## src/rtl/axi_slice_pkg.sv

```systemverilog
// Shared types and constants for the AXI4 register slice.
package axi_slice_pkg;

  typedef enum logic [1:0] {
    SLICE_BYPASS,
    SLICE_FWD,
    SLICE_HALF,
    SLICE_FULL
  } slice_mode_e;

  localparam int unsigned AXI_LEN_W  = 8;
  localparam int unsigned AXI_RESP_W = 2;

endpackage

```

## src/rtl/axi_slice_chan.sv

```systemverilog
// One generic valid/ready channel stage: bypass, forward register, half-rate register or
// two-entry skid buffer, selected by MODE.
module axi_slice_chan
  import axi_slice_pkg::*;
#(
  parameter int unsigned WIDTH = 8,
  parameter slice_mode_e MODE  = SLICE_FULL
) (
  input  logic             clk_i,
  input  logic             rst_ni,
  input  logic             in_valid_i,
  output logic             in_ready_o,
  input  logic [WIDTH-1:0] in_data_i,
  output logic             out_valid_o,
  input  logic             out_ready_i,
  output logic [WIDTH-1:0] out_data_o
);

  typedef enum logic [1:0] {StEmpty, StOne, StTwo} state_e;

  state_e           state_q, state_d;
  logic [WIDTH-1:0] head_q, head_d;
  logic [WIDTH-1:0] skid_q, skid_d;
  logic             reg_ready, reg_valid, push, pop;

  localparam logic IsBypass = (MODE == SLICE_BYPASS);

  always_comb begin
    reg_valid = (state_q != StEmpty);
    unique case (MODE)
      SLICE_FWD:  reg_ready = (state_q == StEmpty) || out_ready_i;
      SLICE_HALF: reg_ready = (state_q == StEmpty);
      default:    reg_ready = (state_q != StTwo);
    endcase
    // Bypass keeps the storage idle so it folds away.
    push = !IsBypass && in_valid_i && reg_ready;
    pop  = !IsBypass && reg_valid && out_ready_i;
  end

  // head_q always holds the oldest entry; skid_q only fills in the two-entry state.
  always_comb begin
    state_d = state_q;
    head_d  = head_q;
    skid_d  = skid_q;
    unique case (state_q)
      StEmpty: begin
        if (push) begin
          head_d  = in_data_i;
          state_d = StOne;
        end
      end
      StOne: begin
        if (push && pop) begin
          head_d = in_data_i;
        end else if (push) begin
          skid_d  = in_data_i;
          state_d = StTwo;
        end else if (pop) begin
          state_d = StEmpty;
        end
      end
      StTwo: begin
        if (pop) begin
          head_d  = skid_q;
          state_d = StOne;
        end
      end
      default: state_d = StEmpty;
    endcase
  end

  always_ff @(posedge clk_i or negedge rst_ni) begin
    if (!rst_ni) begin
      state_q <= StEmpty;
      head_q  <= '0;
      skid_q  <= '0;
    end else begin
      state_q <= state_d;
      head_q  <= head_d;
      skid_q  <= skid_d;
    end
  end

  always_comb begin
    if (IsBypass) begin
      in_ready_o  = out_ready_i;
      out_valid_o = in_valid_i;
      out_data_o  = in_data_i;
    end else begin
      in_ready_o  = reg_ready;
      out_valid_o = reg_valid;
      out_data_o  = head_q;
    end
  end

endmodule

```

## src/rtl/axi_reg_slice.sv

```systemverilog
// AXI4 register slice: five independent channel stages between the master-facing s_axi
// port and the slave-facing m_axi port. Packing and instantiation only.
module axi_reg_slice
  import axi_slice_pkg::*;
#(
  parameter int unsigned ADDR_WIDTH = 10,
  parameter int unsigned DATA_WIDTH = 32,
  parameter int unsigned USER_WIDTH = 1,
  parameter slice_mode_e AW_MODE    = SLICE_FULL,
  parameter slice_mode_e W_MODE     = SLICE_FULL,
  parameter slice_mode_e B_MODE     = SLICE_FWD,
  parameter slice_mode_e AR_MODE    = SLICE_FULL,
  parameter slice_mode_e R_MODE     = SLICE_FULL
) (
  input  logic                    aclk,
  input  logic                    aresetn,
  // master-facing
  input  logic [ADDR_WIDTH-1:0]   s_axi_awaddr,
  input  logic [AXI_LEN_W-1:0]    s_axi_awlen,
  input  logic                    s_axi_awvalid,
  output logic                    s_axi_awready,
  input  logic [DATA_WIDTH-1:0]   s_axi_wdata,
  input  logic [DATA_WIDTH/8-1:0] s_axi_wstrb,
  input  logic                    s_axi_wlast,
  input  logic [USER_WIDTH-1:0]   s_axi_wuser,
  input  logic                    s_axi_wvalid,
  output logic                    s_axi_wready,
  output logic [AXI_RESP_W-1:0]   s_axi_bresp,
  output logic [USER_WIDTH-1:0]   s_axi_buser,
  output logic                    s_axi_bvalid,
  input  logic                    s_axi_bready,
  input  logic [ADDR_WIDTH-1:0]   s_axi_araddr,
  input  logic [AXI_LEN_W-1:0]    s_axi_arlen,
  input  logic                    s_axi_arvalid,
  output logic                    s_axi_arready,
  output logic [DATA_WIDTH-1:0]   s_axi_rdata,
  output logic                    s_axi_rlast,
  output logic [USER_WIDTH-1:0]   s_axi_ruser,
  output logic [AXI_RESP_W-1:0]   s_axi_rresp,
  output logic                    s_axi_rvalid,
  input  logic                    s_axi_rready,
  // slave-facing
  output logic [ADDR_WIDTH-1:0]   m_axi_awaddr,
  output logic [AXI_LEN_W-1:0]    m_axi_awlen,
  output logic                    m_axi_awvalid,
  input  logic                    m_axi_awready,
  output logic [DATA_WIDTH-1:0]   m_axi_wdata,
  output logic [DATA_WIDTH/8-1:0] m_axi_wstrb,
  output logic                    m_axi_wlast,
  output logic [USER_WIDTH-1:0]   m_axi_wuser,
  output logic                    m_axi_wvalid,
  input  logic                    m_axi_wready,
  input  logic [AXI_RESP_W-1:0]   m_axi_bresp,
  input  logic [USER_WIDTH-1:0]   m_axi_buser,
  input  logic                    m_axi_bvalid,
  output logic                    m_axi_bready,
  output logic [ADDR_WIDTH-1:0]   m_axi_araddr,
  output logic [AXI_LEN_W-1:0]    m_axi_arlen,
  output logic                    m_axi_arvalid,
  input  logic                    m_axi_arready,
  input  logic [DATA_WIDTH-1:0]   m_axi_rdata,
  input  logic                    m_axi_rlast,
  input  logic [USER_WIDTH-1:0]   m_axi_ruser,
  input  logic [AXI_RESP_W-1:0]   m_axi_rresp,
  input  logic                    m_axi_rvalid,
  output logic                    m_axi_rready
);

  localparam int unsigned AwW = ADDR_WIDTH + AXI_LEN_W;
  localparam int unsigned WW  = DATA_WIDTH * 9 / 8 + 1 + USER_WIDTH;
  localparam int unsigned BW  = AXI_RESP_W + USER_WIDTH;
  localparam int unsigned RW  = DATA_WIDTH + 1 + USER_WIDTH + AXI_RESP_W;

  logic [AwW-1:0] aw_in, aw_out, ar_in, ar_out;
  logic [WW-1:0]  w_in, w_out;
  logic [BW-1:0]  b_in, b_out;
  logic [RW-1:0]  r_in, r_out;

  assign aw_in = {s_axi_awaddr, s_axi_awlen};
  assign {m_axi_awaddr, m_axi_awlen} = aw_out;
  assign w_in = {s_axi_wdata, s_axi_wstrb, s_axi_wlast, s_axi_wuser};
  assign {m_axi_wdata, m_axi_wstrb, m_axi_wlast, m_axi_wuser} = w_out;
  assign b_in = {m_axi_bresp, m_axi_buser};
  assign {s_axi_bresp, s_axi_buser} = b_out;
  assign ar_in = {s_axi_araddr, s_axi_arlen};
  assign {m_axi_araddr, m_axi_arlen} = ar_out;
  assign r_in = {m_axi_rdata, m_axi_rlast, m_axi_ruser, m_axi_rresp};
  assign {s_axi_rdata, s_axi_rlast, s_axi_ruser, s_axi_rresp} = r_out;

  axi_slice_chan #(.WIDTH(AwW), .MODE(AW_MODE)) u_aw (
    .clk_i      (aclk),
    .rst_ni     (aresetn),
    .in_valid_i (s_axi_awvalid),
    .in_ready_o (s_axi_awready),
    .in_data_i  (aw_in),
    .out_valid_o(m_axi_awvalid),
    .out_ready_i(m_axi_awready),
    .out_data_o (aw_out)
  );

  axi_slice_chan #(.WIDTH(WW), .MODE(W_MODE)) u_w (
    .clk_i      (aclk),
    .rst_ni     (aresetn),
    .in_valid_i (s_axi_wvalid),
    .in_ready_o (s_axi_wready),
    .in_data_i  (w_in),
    .out_valid_o(m_axi_wvalid),
    .out_ready_i(m_axi_wready),
    .out_data_o (w_out)
  );

  axi_slice_chan #(.WIDTH(BW), .MODE(B_MODE)) u_b (
    .clk_i      (aclk),
    .rst_ni     (aresetn),
    .in_valid_i (m_axi_bvalid),
    .in_ready_o (m_axi_bready),
    .in_data_i  (b_in),
    .out_valid_o(s_axi_bvalid),
    .out_ready_i(s_axi_bready),
    .out_data_o (b_out)
  );

  axi_slice_chan #(.WIDTH(AwW), .MODE(AR_MODE)) u_ar (
    .clk_i      (aclk),
    .rst_ni     (aresetn),
    .in_valid_i (s_axi_arvalid),
    .in_ready_o (s_axi_arready),
    .in_data_i  (ar_in),
    .out_valid_o(m_axi_arvalid),
    .out_ready_i(m_axi_arready),
    .out_data_o (ar_out)
  );

  axi_slice_chan #(.WIDTH(RW), .MODE(R_MODE)) u_r (
    .clk_i      (aclk),
    .rst_ni     (aresetn),
    .in_valid_i (m_axi_rvalid),
    .in_ready_o (m_axi_rready),
    .in_data_i  (r_in),
    .out_valid_o(s_axi_rvalid),
    .out_ready_i(s_axi_rready),
    .out_data_o (r_out)
  );

endmodule

```

## config.mk

```make
export PLATFORM = asap7
export DESIGN_NAME = axi_reg_slice
export DESIGN_NICKNAME = d
export VERILOG_FILES = /design/src/rtl/axi_slice_pkg.sv /design/src/rtl/axi_slice_chan.sv /design/src/rtl/axi_reg_slice.sv
export SDC_FILE = /design/constraint.sdc
export NUM_CORES = 1
export LEC_CHECK = 0
export BUFFER_PORTS_ARGS = -buffer_cell BUFx2_ASAP7_75t_R
export CAP_MARGIN = 25
export CORE_MARGIN = 0.5
export CORE_UTILIZATION = 45
export CORNER = TC
export DETAILED_ROUTE_END_ITERATION = 7
export PLACE_DENSITY = 0.72
export SKIP_LAST_GASP = 1
export SYNTH_ARGS = -nofsm -noshare
export SYNTH_HDL_FRONTEND = slang
export SYNTH_SLANG_ARGS = --single-unit
```

## constraint.sdc

```tcl
# times in ps, capacitances in fF
create_clock -name aclk -period 390 [get_ports aclk]
set_input_delay 39 -clock aclk [delete_from_list [all_inputs] [get_ports aclk]]
set_output_delay 39 -clock aclk [all_outputs]
set_load 1 [all_outputs]
```

**Word level (Yosys, flattened, before mapping)**

Index checks and enable logic that the tools add are counted.

- Reduce and logical (&&, ||, !) cells: 46
- Muxes and demuxes: 50
- Bitwise gates (word level): 5
- Equal/unequal tests: 39

Operators with widths:

| operator | count |
|---|---|
| two-way mux 38 bit | 3 |
| one-hot mux 38 bit (3 select lines) | 1 |
| two-way mux 18 bit | 6 |
| two-way mux 36 bit | 3 |
| one-hot mux 18 bit (3 select lines) | 2 |
| one-hot mux 36 bit (3 select lines) | 1 |
| two-way mux 2 bit | 25 |
| AND reduction 4 bit | 10 |
| inequality test 2 x 1 -> 1 bit (second input constant) | 15 |
| one-hot mux 2 bit (3 select lines) | 5 |
| inequality test 2 bit (second input constant) | 9 |
| logical AND 1 bit | 15 |
| inequality test 3 x 1 -> 1 bit (second input constant) | 5 |
| AND reduction 3 bit | 5 |
| nonzero test 3 bit | 5 |
| == test 2 x 1 -> 1 bit (second input constant) | 5 |
| == test 2 bit (second input constant) | 5 |
| zero test 2 bit | 5 |
| nonzero test 2 bit | 5 |
| two-way mux 3 bit | 3 |
| one-hot mux 3 bit (3 select lines) | 1 |
| NOT 1 bit | 5 |
| logical OR 1 bit | 1 |

- Word-level logic and storage cells: 155
- Register bits: 236

**Logic depth before layout (Yosys ltp)**

Gate-level depths: netlist of run 1.

- Depth in word-level cells: 6
- Depth in mapped cells: 7
- Gate-level depth less buffers: 4

**By module**

A second synthesis of run 1 with hierarchy kept.

- Cell total of the unflattened synthesis: 1341
- Area total of the unflattened synthesis: 207.269 µm²

Modules (own cells, without submodules):

| module | cells an instance | instances | area each (µm²) |
|---|---|---|---|
| axi_slice_chan (u_w) | 445 | 1 | 69.576 |
| axi_slice_chan (u_ar ...) | 219 | 2 | 33.811 |
| axi_slice_chan (u_r) | 421 | 1 | 65.464 |
| axi_slice_chan (u_b) | 37 | 1 | 4.607 |

**Worst setup path after synthesis of run 1**

Ideal clock, no wire load.

- Path type: flip-flop to flip-flop
- Start point: register u_r.state_q[1]
- End point: register u_r.head_q[10], in the netlist u_r.out_data_o[10]
- Path buffers: 2
- Cell stages (with the launch flop): 7
- Clock period less this slack: 236.6 ps
- Slack: 153.4 ps
- Data arrival time: 217.6 ps
- Setup time: 19.1 ps
- Cell sequence: DFFASRHQNx1 OA211x2 AO21x1 BUFx3 BUFx4f NOR2x1 AO21x1

- Cells in the longest elaborated chain, start to end: 5
- Elaborated cells between the ends (all ways): 14

RTL lines:

| item | line | text |
|---|---|---|
| start: declaration | axi_slice_chan.sv:21 | `state_e state_q, state_d;` |
| start signal: assignment | axi_slice_chan.sv:74 | `state_q <= StEmpty;` |
| start signal: assignment | axi_slice_chan.sv:78 | `state_q <= state_d;` |
| inequality test 2 bit / nonzero test 2 bit (equally long branches) | axi_slice_chan.sv:33, axi_slice_chan.sv:29 |  |
| logical AND 1 bit (on tied branches) | axi_slice_chan.sv:36, axi_slice_chan.sv:37 |  |
| logical AND 1 bit | axi_slice_chan.sv:53 | `if (push && pop) begin` |
| inequality test 2 x 1 -> 1 bit (no line) | - |  |
| AND reduction 4 bit (no line) | - |  |
| end signal: assignment | axi_slice_chan.sv:75 | `head_q <= '0;` |
| end signal: assignment | axi_slice_chan.sv:79 | `head_q <= head_d;` |
| end: declaration | axi_slice_chan.sv:22 | `logic [WIDTH-1:0] head_q, head_d;` |

Parallel ways exist; a longest one is shown, timed or not.
A chain may end at the register's enable or synchronous reset.

**Worst setup path after layout of run 1**

- Start point: register u_w.state_q[1]
- End point: output port s_axi_wready

- Cells in the longest elaborated chain, start to end: 1

RTL lines:

| item | line | text |
|---|---|---|
| start: declaration | axi_slice_chan.sv:21 |  |
| start signal: assignment | axi_slice_chan.sv:74 |  |
| start signal: assignment | axi_slice_chan.sv:78 |  |
| inequality test 2 bit | axi_slice_chan.sv:33 | `default: reg_ready = (state_q != StTwo);` |
| end: declaration | axi_reg_slice.sv:27 | `output logic s_axi_wready,` |

Every way passes these cells.

==> results.tsv, run 1 <==
stage	metric	value	unit
final_layout	area_delta_synth_final	35.9	%
synthesis	postSynthAreaPerCell	0.133	sq um
floorplan	die-width	20.6	microns
worst_setup_path	path_class	reg2out	
run_status	status	completed	
floorplan	core-area	379	sq um
route	vias	14300	
sta	min_period	375	ps
sta	drv_slew	0	
synthesis	synth_cells	1296	
pwr	cellPowerDensity	11900	nW/um^2
clock_tree	clock_tree.root_cell	BUFx4	
final_layout	most-common-layout-cells	BUFx2 (606), AO21x1 (314), INVx1 (236), DFFASRHQNx1 (233), TIEHIx1 (233)	
worst_setup_path	slowest_stage	DFFASRHQNx1	
pwr	p_leak	159	nW
synthesis	ys_warn_count	1	
floorplan	start_util	0.455	
worst_setup_path	cp_data_required_time	351	ps
final_layout	drive_gt1_frac	0.358	
clock_tree	htreeDepth	1	
synthesis	synth_seq_cells	233	
synthesis	yosysSeqAreaShare	0.512	
sta	period_share	0.961	
route	route.m4.wl	404	microns
final_layout	stdcell_count	2264	
worst_setup_path	cp_data_arrival_time	336	ps
floorplan	ioPinCount	248	
place	place_hpwl	2370	microns
route	vias_per_cell	6.34	
clock_tree	cts_tree	built	
place	gp_congestion	0.583	
flow_run	max_cap_violations	0	
global_routing	grt_max_degree	96	
place	placement.io_buffers	247	
worst_setup_path	cpPeakStageDelay	71	ps
pwr	p_total	2.79	mW
global_routing	overflow	0	
worst_setup_path	cp-start-kind	register	
clock_tree	clk_pin_slew	17	ps
worst_setup_path	path_cells	INVx1 -> BUFx6f -> NAND2x1 -> BUFx4f -> BUFx2	
global_routing	grt_pass1_vias	13700	
sta	fmax	2670	MHz
sta	hold_slack	6.22	ps
route	finalWirelength	3790	microns
place	dp_cells	1860	
hold_path	hold_path_class	in2reg	
sta	finalSetupViolations	0	
route	wl_m3	1920	microns
sta	relSlewSlack	0.169	
global_routing	grt_pass1_wl	6280	microns
sta	rsz0062_at_grt	false	
floorplan	dieArea	423	sq um
pwr	peakVddDrop	3250	uV
route	routedWlPerCell	1.67	microns
worst_setup_path	endpoint_kind	output port	
clock_tree	clk_latency	101	ps
sta	hold_viol_final	0	
global_routing	track_usage	0.107	
synthesis	synth_area	172	sq um
final_layout	mostFrequentLayoutCell	BUFx2	
final_layout	nNetsFinal	2224	
synthesis	yosysUniqueCellTypes	21	
route	ant_nets	0	
sta	tightest_slew	266	ps
worst_setup_path	r2r_slack	72	ps
floorplan	die_h	20.6	microns
clock_tree	cts_made_buffers	28	
sta	finClkSkew	8.45	ps
final_layout	antenna_cells	0	
route	drtIter0Drc	297	
worst_setup_path	path_max_fanout	41	
floorplan	rows	72	
route	drc	0	
route	drt-pass1-iter-count	4	
clock_tree	clockBufferDepth	3	
route	m2Wirelength	1330	microns
clock_tree	clkSinkCount	233	
==> worst paths after layout <==
check | from | cells past startpoint | end
max | u_w.state_q[1] | 5 | s_axi_wready
min | s_axi_wvalid | 5 | u_w.state_q[0]
max reg2reg | u_w.state_q[0] | 7 | u_w.skid_q[12]
min reg2reg | u_r.skid_q[18] | 2 | u_r.skid_q[18]
max in group asynchronous | aresetn | 6 | u_w.skid_q[30]
min in group asynchronous | aresetn | 6 | u_r.out_data_o[10]
==> power by group <==
group | internal (mW) | switching (mW) | total (mW)
Clock | 0.378 | 0.252 | 0.629
Sequential | 0.974 | 0.161 | 1.13
Combinational | 0.555 | 0.467 | 1.02
==> synthesized netlist by cell type, drive strengths merged <==
library cell / count / area share
AND2: 12 / 0.0061
AND3: 147 / 0.075
AO21: 326 / 0.17
AO22: 3 / 0.0023
AOI21: 3 / 0.0020
BUF: 94 / 0.047
DFFASRHQN: 233 / 0.51
INV: 236 / 0.060
NAND2: 33 / 0.017
NOR2: 152 / 0.077
OA21: 21 / 0.012
OA211: 25 / 0.017
OAI21: 4 / 0.0027
OR2: 1 / 0.00051
OR3: 5 / 0.0025
TIEHI: 1 / 0.00025
==> metal layers <==
layer | share of wire | global-route usage | vias to the layer above
M1 | - | - | 5511
M7 | 0 | 0 | -
M3 | 0.51 | 0.230 | 1010
M2 | 0.35 | 0.246 | 7638
M6 | 0 | 0 | 0
M5 | 0.035 | 0.0251 | 0
M4 | 0.11 | 0.0235 | 185
==> timing repair <==
action / CTS / global route
setup buffers: 0 / 0
hold buffers: 348 / 5
endpoints found under the setup margin: 3 / 1
endpoints found under the hold margin: 328 / 6
==> worst max-delay path: cells and delay by family, from the launching register on <==
kind          cells  cell delay, ps
simple gates      1              31
flops             1              71
buf+inv           4             118
==> stage by stage <==
| stage | area, sq um | util | TNS [ps] | worst slack (ps) |
|---|---|---|---|---|
| 6_report | 234 | 0.618 | 0 | 15.4 |
| 3_5_place_dp | 200 | 0.529 | 0 | 90.5 |
| 4_1_cts | 234 | 0.617 | -0.257 | -0.257 |
| 5_1_grt | 234 | 0.618 | 0 | 1.07 |
| 2_1_floorplan | 183 | - | 0 | 153 |
| 3_3_place_gp | 200 | 0.529 | 0 | 97.2 |
==> cells by family (layout without fill, tap and decap cells) <==
kind of cell	count (synthesis)	in the layout	synth area share
flip-flops	233	233	0.512
AND/OR/NAND/NOR	350	350	0.178
other	1	233	0.000254
buffers and inverters	330	922	0.107
AO/OA/AOI/OAI	382	382	0.203
==> flip-flops by register name, summed over array words and instances, names as in the netlist, 3 cells and up <==
name,cells
u_w.skid_q,38
u_ar.out_data_o,18
u_b.out_data_o,3
u_r.out_data_o,36
u_aw.out_data_o,18
u_ar.skid_q,18
u_r.skid_q,36
u_w.out_data_o,38
u_aw.skid_q,18
==> area by class of cell <==
| cell class | count | area, sq um |
|---|---|---|
| clock buffers | 50 | 7.83 |
| clock inverters | 1 | 0.0729 |
| fillers | 1919 | 145 |
| inverters | 236 | 10.3 |
| multi-input cells | 732 | 65.7 |
| flip-flops and latches | 233 | 88.3 |
| well taps | 144 | 4.20 |
| tie cells | 233 | 10.2 |
| repair buffers | 635 | 47.6 |
No activity file was read; power rests on OpenSTA's default activity.
==> inputs of run 2 (changes only) <==
PLACE_DENSITY = 0.75   (was 0.72)
clock period = 320 ps   (was 390 ps; I/O delays follow)
==> results.tsv, run 2 (same netlist as run 1, synthesis figures left out) <==
stage	metric	value	unit	change
worst_setup_path	cp-start-kind	register		
pwr	comb_power_share	0.380		+0.013
floorplan	die_h	20.6	microns	unchanged
sta	rsz0062_at_grt	false		
clock_tree	clock_tree.root_cell	BUFx4		
route	route.m4.wl	488	microns	+21%
worst_setup_path	ff2ff_path_depth	7		unchanged
final_layout	mostFrequentLayoutCell	BUFx2		
sta	tightest_slew	222	ps	-43.5 ps
clock_tree	clk_pin_slew	17	ps	about the same
route	wl_m3	1990	microns	+3.5%
worst_setup_path	r2r_slack	26	ps	-46 ps
pwr	clockPowerShare	0.211		-0.015
clock_tree	cts_tree	built		
global_routing	grt_pass1_wl	6510	microns	+3.7%
worst_setup_path	path_class	reg2out		
clock_tree	cts_made_buffers	28		unchanged
sta	finClkSkew	7.73	ps	-0.719 ps
place	gp_congestion	0.578		-0.81%
route	drtIter0Drc	395		+33%
route	drt-pass1-iter-count	4		unchanged
place	placed_area	201	sq um	+0.36%
sta	period_share	0.943		
final_layout	antenna_cells	0		unchanged
final_layout	area_delta_synth_final	38.1	%	
hold_path	min_from	s_axi_wstrb[2]		
route	ant_nets	0		unchanged
worst_setup_path	worst-path-buf-inv	3		-1
floorplan	dieArea	423	sq um	unchanged
final_layout	drive_gt1_frac	0.374		+0.0164
route	m2Wirelength	1330	microns	+0.23%
worst_setup_path	path_max_fanout	22		-46%
route	drc	0		unchanged
pwr	p_sw_frac	0.321		+0.00484
final_layout	fin_area	238	sq um	+1.6%
worst_setup_path	path_delay_family	buffers and inverters		
worst_setup_path	cp_data_required_time	288	ps	-63 ps
sta	min_period	302	ps	
pwr	p_leak	164	nW	+3.2%
floorplan	rows	72		unchanged
route	routedWlPerCell	1.70	microns	+1.5%
worst_setup_path	slowest_stage	DFFASRHQNx1		
sta	relSlewSlack	0.305		+0.136
pwr	cellPowerDensity	14200	nW/um^2	+19%
sta	tns	0	ps	unchanged
floorplan	core-area	379	sq um	unchanged
worst_setup_path	worstReg2RegStart	u_ar.state_q[0]		
pwr	p_total	3.37	mW	+21%
worst_setup_path	path_depth	4		-1
run_status	status	completed		
sta	fmax	3310	MHz	
worst_setup_path	endpoint_kind	output port		
global_routing	overflow	0		unchanged
final_layout	nNetsFinal	2280		+2.5%
worst_setup_path	r2r-end	u_ar.skid_q[12]		
sta	finalSetupViolations	0		unchanged
global_routing	grt_max_degree	85		-11%
global_routing	track_usage	0.111		+0.00374
sta	drv_slew	0		unchanged
final_layout	most-common-layout-cells	BUFx2 (654), AO21x1 (314), INVx1 (235), DFFASRHQNx1 (233), TIEHIx1 (233)		
worst_setup_path	cp_data_arrival_time	270	ps	-66 ps
pwr	p_switching	1.08	mW	+23%
pwr	peakVddDrop	4100	uV	+26%
global_routing	grt_pass1_vias	14100		+3.4%
worst_setup_path	path_cells	INVx1 -> NAND2x1 -> BUFx4f -> BUFx2		
route	vias	14700		+2.6%
final_layout	nFillCells	1828		-4.7%
floorplan	ioPinCount	248		unchanged
final_layout	fin_util	0.628		+0.0101
floorplan	start_util	0.455		unchanged
pwr	pwr-share-seq	0.409		+0.002
worst_setup_path	startpoint	u_r.state_q[1]		
floorplan	die-width	20.6	microns	unchanged
sta	hold_viol_final	0		unchanged
flow_run	max_cap_violations	0		unchanged
clock_tree	htreeDepth	1		unchanged
pwr	p_int	2.29	mW	+20%
hold_path	hold_path_class	in2reg		
route	vias_per_cell	6.35		+0.24%
place	place_hpwl	2420	microns	+2.4%
route	finalWirelength	3930	microns	+3.9%
clock_tree	clkSinkCount	233		unchanged
place	placement.io_buffers	247		unchanged
clock_tree	clk_latency	101	ps	about the same
worst_setup_path	cpPeakStageDelay	59	ps	-12 ps
worst_setup_path	crit_end	m_axi_rready		
clock_tree	clockBufferDepth	3		unchanged
## run 2: stage by stage
step	hold WS [ps]	worst slack [ps]	cells
global placement	51.2	45.0	1865
floorplan	10.8	83.4	1528
finish	5.66	18.1	2318
global route	0.180	0.920	2318
CTS	0.0531	1.23	2302
detailed placement	50.0	41.4	1865
## run 2: final cells by class
cell class	count	area, sq um	share of cell area
Inverter	236	10.3	0.0434
Tie cell	233	10.2	0.0428
Sequential cell	233	88.3	0.371
Tap cell	144	4.20	0.0176
Clock buffer	49	7.16	0.0301
Multi-Input combinational cell	733	65.8	0.277
Timing Repair Buffer	690	52.0	0.218
## run 2: how the worst min path moves through the flow
stage / endpoint / cells after the start
after floorplan: u_ar.out_data_o[0] / 0
after global placement: u_w.state_q[1] / 2
after detailed placement: u_r.out_data_o[30] / 1
after CTS: u_r.out_data_o[4] / 5
after global routing: u_aw.skid_q[9] / 5
final: u_w.skid_q[4] / 5
## run 2: layer usage
layer | global-route usage | vias up | share of wire
M7 | 0 | - | 0
M6 | 0 | 0 | 0
M5 | 0.0241 | 0 | 0.032
M4 | 0.0241 | 183 | 0.12
M3 | 0.233 | 1178 | 0.51
M2 | 0.262 | 7739 | 0.34
M1 | - | 5622 | -
## run 2: tightest hold or removal path: cells and delay by family
kind	cells	cell delay (ps)
AO/OA/AOI/OAI	1	20
buffers and inverters	4	68
## run 2: power groups by stage
stage               clock network [mW]  registers (mW)  logic (mW)
global route                     0.745            1.40        1.35
finish                           0.711            1.38        1.28
detailed placement                   0            1.40        1.07
CTS                              0.716            1.38        1.26
global placement                     0            1.39        1.06
floorplan                            0            1.37       0.834
## run 2: what timing repair did
action,4_1_cts,5_1_grt
pin swaps,1,0
gates cloned,1,0
setup buffers,7,0
endpoints found under the hold margin,317,21
hold buffers,380,17
endpoints found under the setup margin,3,2
==> inputs of run 3 (changes only) <==
CELL_PAD_IN_SITES_DETAIL_PLACEMENT = 2   (was not set)
CELL_PAD_IN_SITES_GLOBAL_PLACEMENT = 2   (was not set)
CORE_UTILIZATION = 33   (was 45)
PLACE_DENSITY = 0.82   (was 0.75)
==> results.tsv, run 3 (same netlist as run 1, synthesis figures left out) <==
stage	metric	value	unit	change
place	place_ws	49.8	ps	+8.42 ps
sta	drv_slew	0		unchanged
place	place_hpwl	2990	microns	+23%
route	drtIter0Drc	260		-34%
worst_setup_path	path_max_fanout	13		-41%
global_routing	overflow	0		unchanged
floorplan	die_h	23.9	microns	+16%
final_layout	most-common-layout-cells	BUFx2 (496), AO21x1 (314), INVx1 (235), DFFASRHQNx1 (233), TIEHIx1 (233)		
sta	tightest_slew	166	ps	-56.2 ps
sta	hold_viol_final	0		unchanged
clock_tree	clock_tree.root_cell	BUFx8		
floorplan	start_util	0.334		-0.121
final_layout	nFillCells	3389		+85%
worst_setup_path	r2r_slack	22	ps	-4 ps
final_layout	mostFrequentLayoutCell	BUFx2		
floorplan	die-width	23.9	microns	+16%
final_layout	area_delta_synth_final	31.3	%	
clock_tree	clk_latency	85	ps	-16 ps
final_layout	antenna_cells	0		unchanged
floorplan	core-area	517	sq um	+36%
worst_setup_path	path_class	reg2out		
route	routedWlPerCell	2.33	microns	+37%
worst_setup_path	r2r-end	u_w.out_data_o[31]		
final_layout	drive_gt1_frac	0.320		-0.0544
floorplan	ioPinCount	248		unchanged
route	vias_per_cell	6.69		+5.3%
clock_tree	clkSinkCount	233		unchanged
route	finalWirelength	5050	microns	+28%
clock_tree	htreeDepth	1		unchanged
pwr	p_leak	151	nW	-7.9%
hold_path	hold_path_class	in2reg		
sta	relSlewSlack	0.481		+0.176
route	ant_nets	0		unchanged
clock_tree	clk_pin_slew	18	ps	about the same
sta	min_period	313	ps	+11.3 ps
place	placement.io_buffers	247		unchanged
pwr	cellPowerDensity	14300	nW/um^2	+1.3%
place	gp_congestion	0.552		-4.5%
clock_tree	cts_made_buffers	15		-46%
sta	setup_slack	6.87	ps	-11.3 ps
pwr	p_total	3.25	mW	-3.7%
worst_setup_path	cp_data_arrival_time	281	ps	+11 ps
final_layout	nNetsFinal	2117		-7.1%
global_routing	grt_max_degree	77		-9.4%
run_status	status	completed		
global_routing	grt_pass1_wl	7860	microns	+21%
route	drc	0		unchanged
route	vias	14500		-1.5%
global_routing	use_m2	0.240		-0.0217
route	drt-pass1-iter-count	3		-1
global_routing	grt_pass1_vias	14400		+2.2%
floorplan	rows	84		+17%
global_routing	busiest_layer	M2		
sta	finalSetupViolations	0		unchanged
clock_tree	clockBufferDepth	3		unchanged
global_routing	track_usage	0.106		-0.00465
worst_setup_path	cp_data_required_time	288	ps	about the same
global_routing	m4_usage	0.0185		-0.00562
sta	hold_slack	3.43	ps	-2.24 ps
sta	finClkSkew	7.04	ps	-0.693 ps
global_routing	use_m3	0.238		+0.00465
clock_tree	cts_tree	built		
worst_setup_path	worstReg2RegStart	u_w.state_q[1]		
worst_setup_path	crit_end	s_axi_arready		
pwr	peakVddDrop	4120	uV	+0.62%
floorplan	dieArea	569	sq um	+34%
sta	fmax	3190	MHz	-3.6%
worst_setup_path	endpoint_kind	output port		
worst_setup_path	cp-start-kind	register		
sta	rsz0062_at_grt	true		
flow_run	max_cap_violations	0		unchanged
worst_setup_path	startpoint	u_ar.state_q[1]		
sta	period_share	0.979		+0.0352
worst_setup_path	ff2ff_path_depth	5		-2
==> run 3: metrics by stage <==
step | TNS, ps | instances | area [sq um] | util
floorplan | 0 | 1528 | 183 | -
global placement | 0 | 1890 | 202 | 0.390
detailed placement | 0 | 1890 | 202 | 0.390
CTS | -6.92 | 2163 | 226 | 0.437
global route | -1.77 | 2168 | 226 | 0.438
finish | 0 | 2168 | 226 | 0.438
==> run 3: critical path, stage by stage (launching register included) <==
cell         delay [ps]
DFFASRHQNx1          79
INVx2                39
NAND2x1              19
BUFx3                32
BUFx2                25
==> run 3: cell type report <==
| class | count | area [sq um] | share of cell area |
|---|---|---|---|
| Timing Repair Buffer | 541 | 41.1 | 0.182 |
| Multi-Input combinational cell | 732 | 65.7 | 0.290 |
| Clock inverter | 2 | 0.160 | 0.000709 |
| Tap cell | 168 | 4.90 | 0.0216 |
| Inverter | 236 | 10.3 | 0.0457 |
| Tie cell | 233 | 10.2 | 0.0450 |
| Clock buffer | 23 | 5.55 | 0.0245 |
| Sequential cell | 233 | 88.3 | 0.390 |
==> run 3: repair_timing <==
item | in CTS | in global routing
pin swaps | 0 | 1
resized for setup | 5 | 5
hold endpoints to repair | 281 | 0
hold buffers | 247 | 0
cloned | 0 | 1
setup buffers | 1 | 4
setup endpoints to repair | 3 | 4
==> run 3: routing by layer <==
metal | routed length, microns | up-vias
M3 | 2660 | 823
M6 | 0 | 0
M7 | 0 | -
M2 | 1880 | 8242
M1 | - | 5284
M5 | 125 | 0
M4 | 373 | 153
==> run 3: how the worst min path moves through the flow <==
stage | startpoint | to | cells past startpoint
2_1_floorplan | aresetn | u_ar.out_data_o[0] | 0
3_3_place_gp | aresetn | u_b.state_q[1] | 1
3_5_place_dp | aresetn | u_b.state_q[0] | 1
4_1_cts | m_axi_rdata[27] | u_r.out_data_o[31] | 4
5_1_grt | s_axi_wdata[27] | u_w.skid_q[33] | 4
6_report | s_axi_wdata[27] | u_w.skid_q[33] | 4
==> run 3: report_power, final <==
group          switching [mW]  internal [mW]  total (mW)
sequential              0.202           1.19        1.39
combinational           0.591          0.600        1.19
clock                   0.305          0.361       0.667
total                    1.10           2.15        3.25
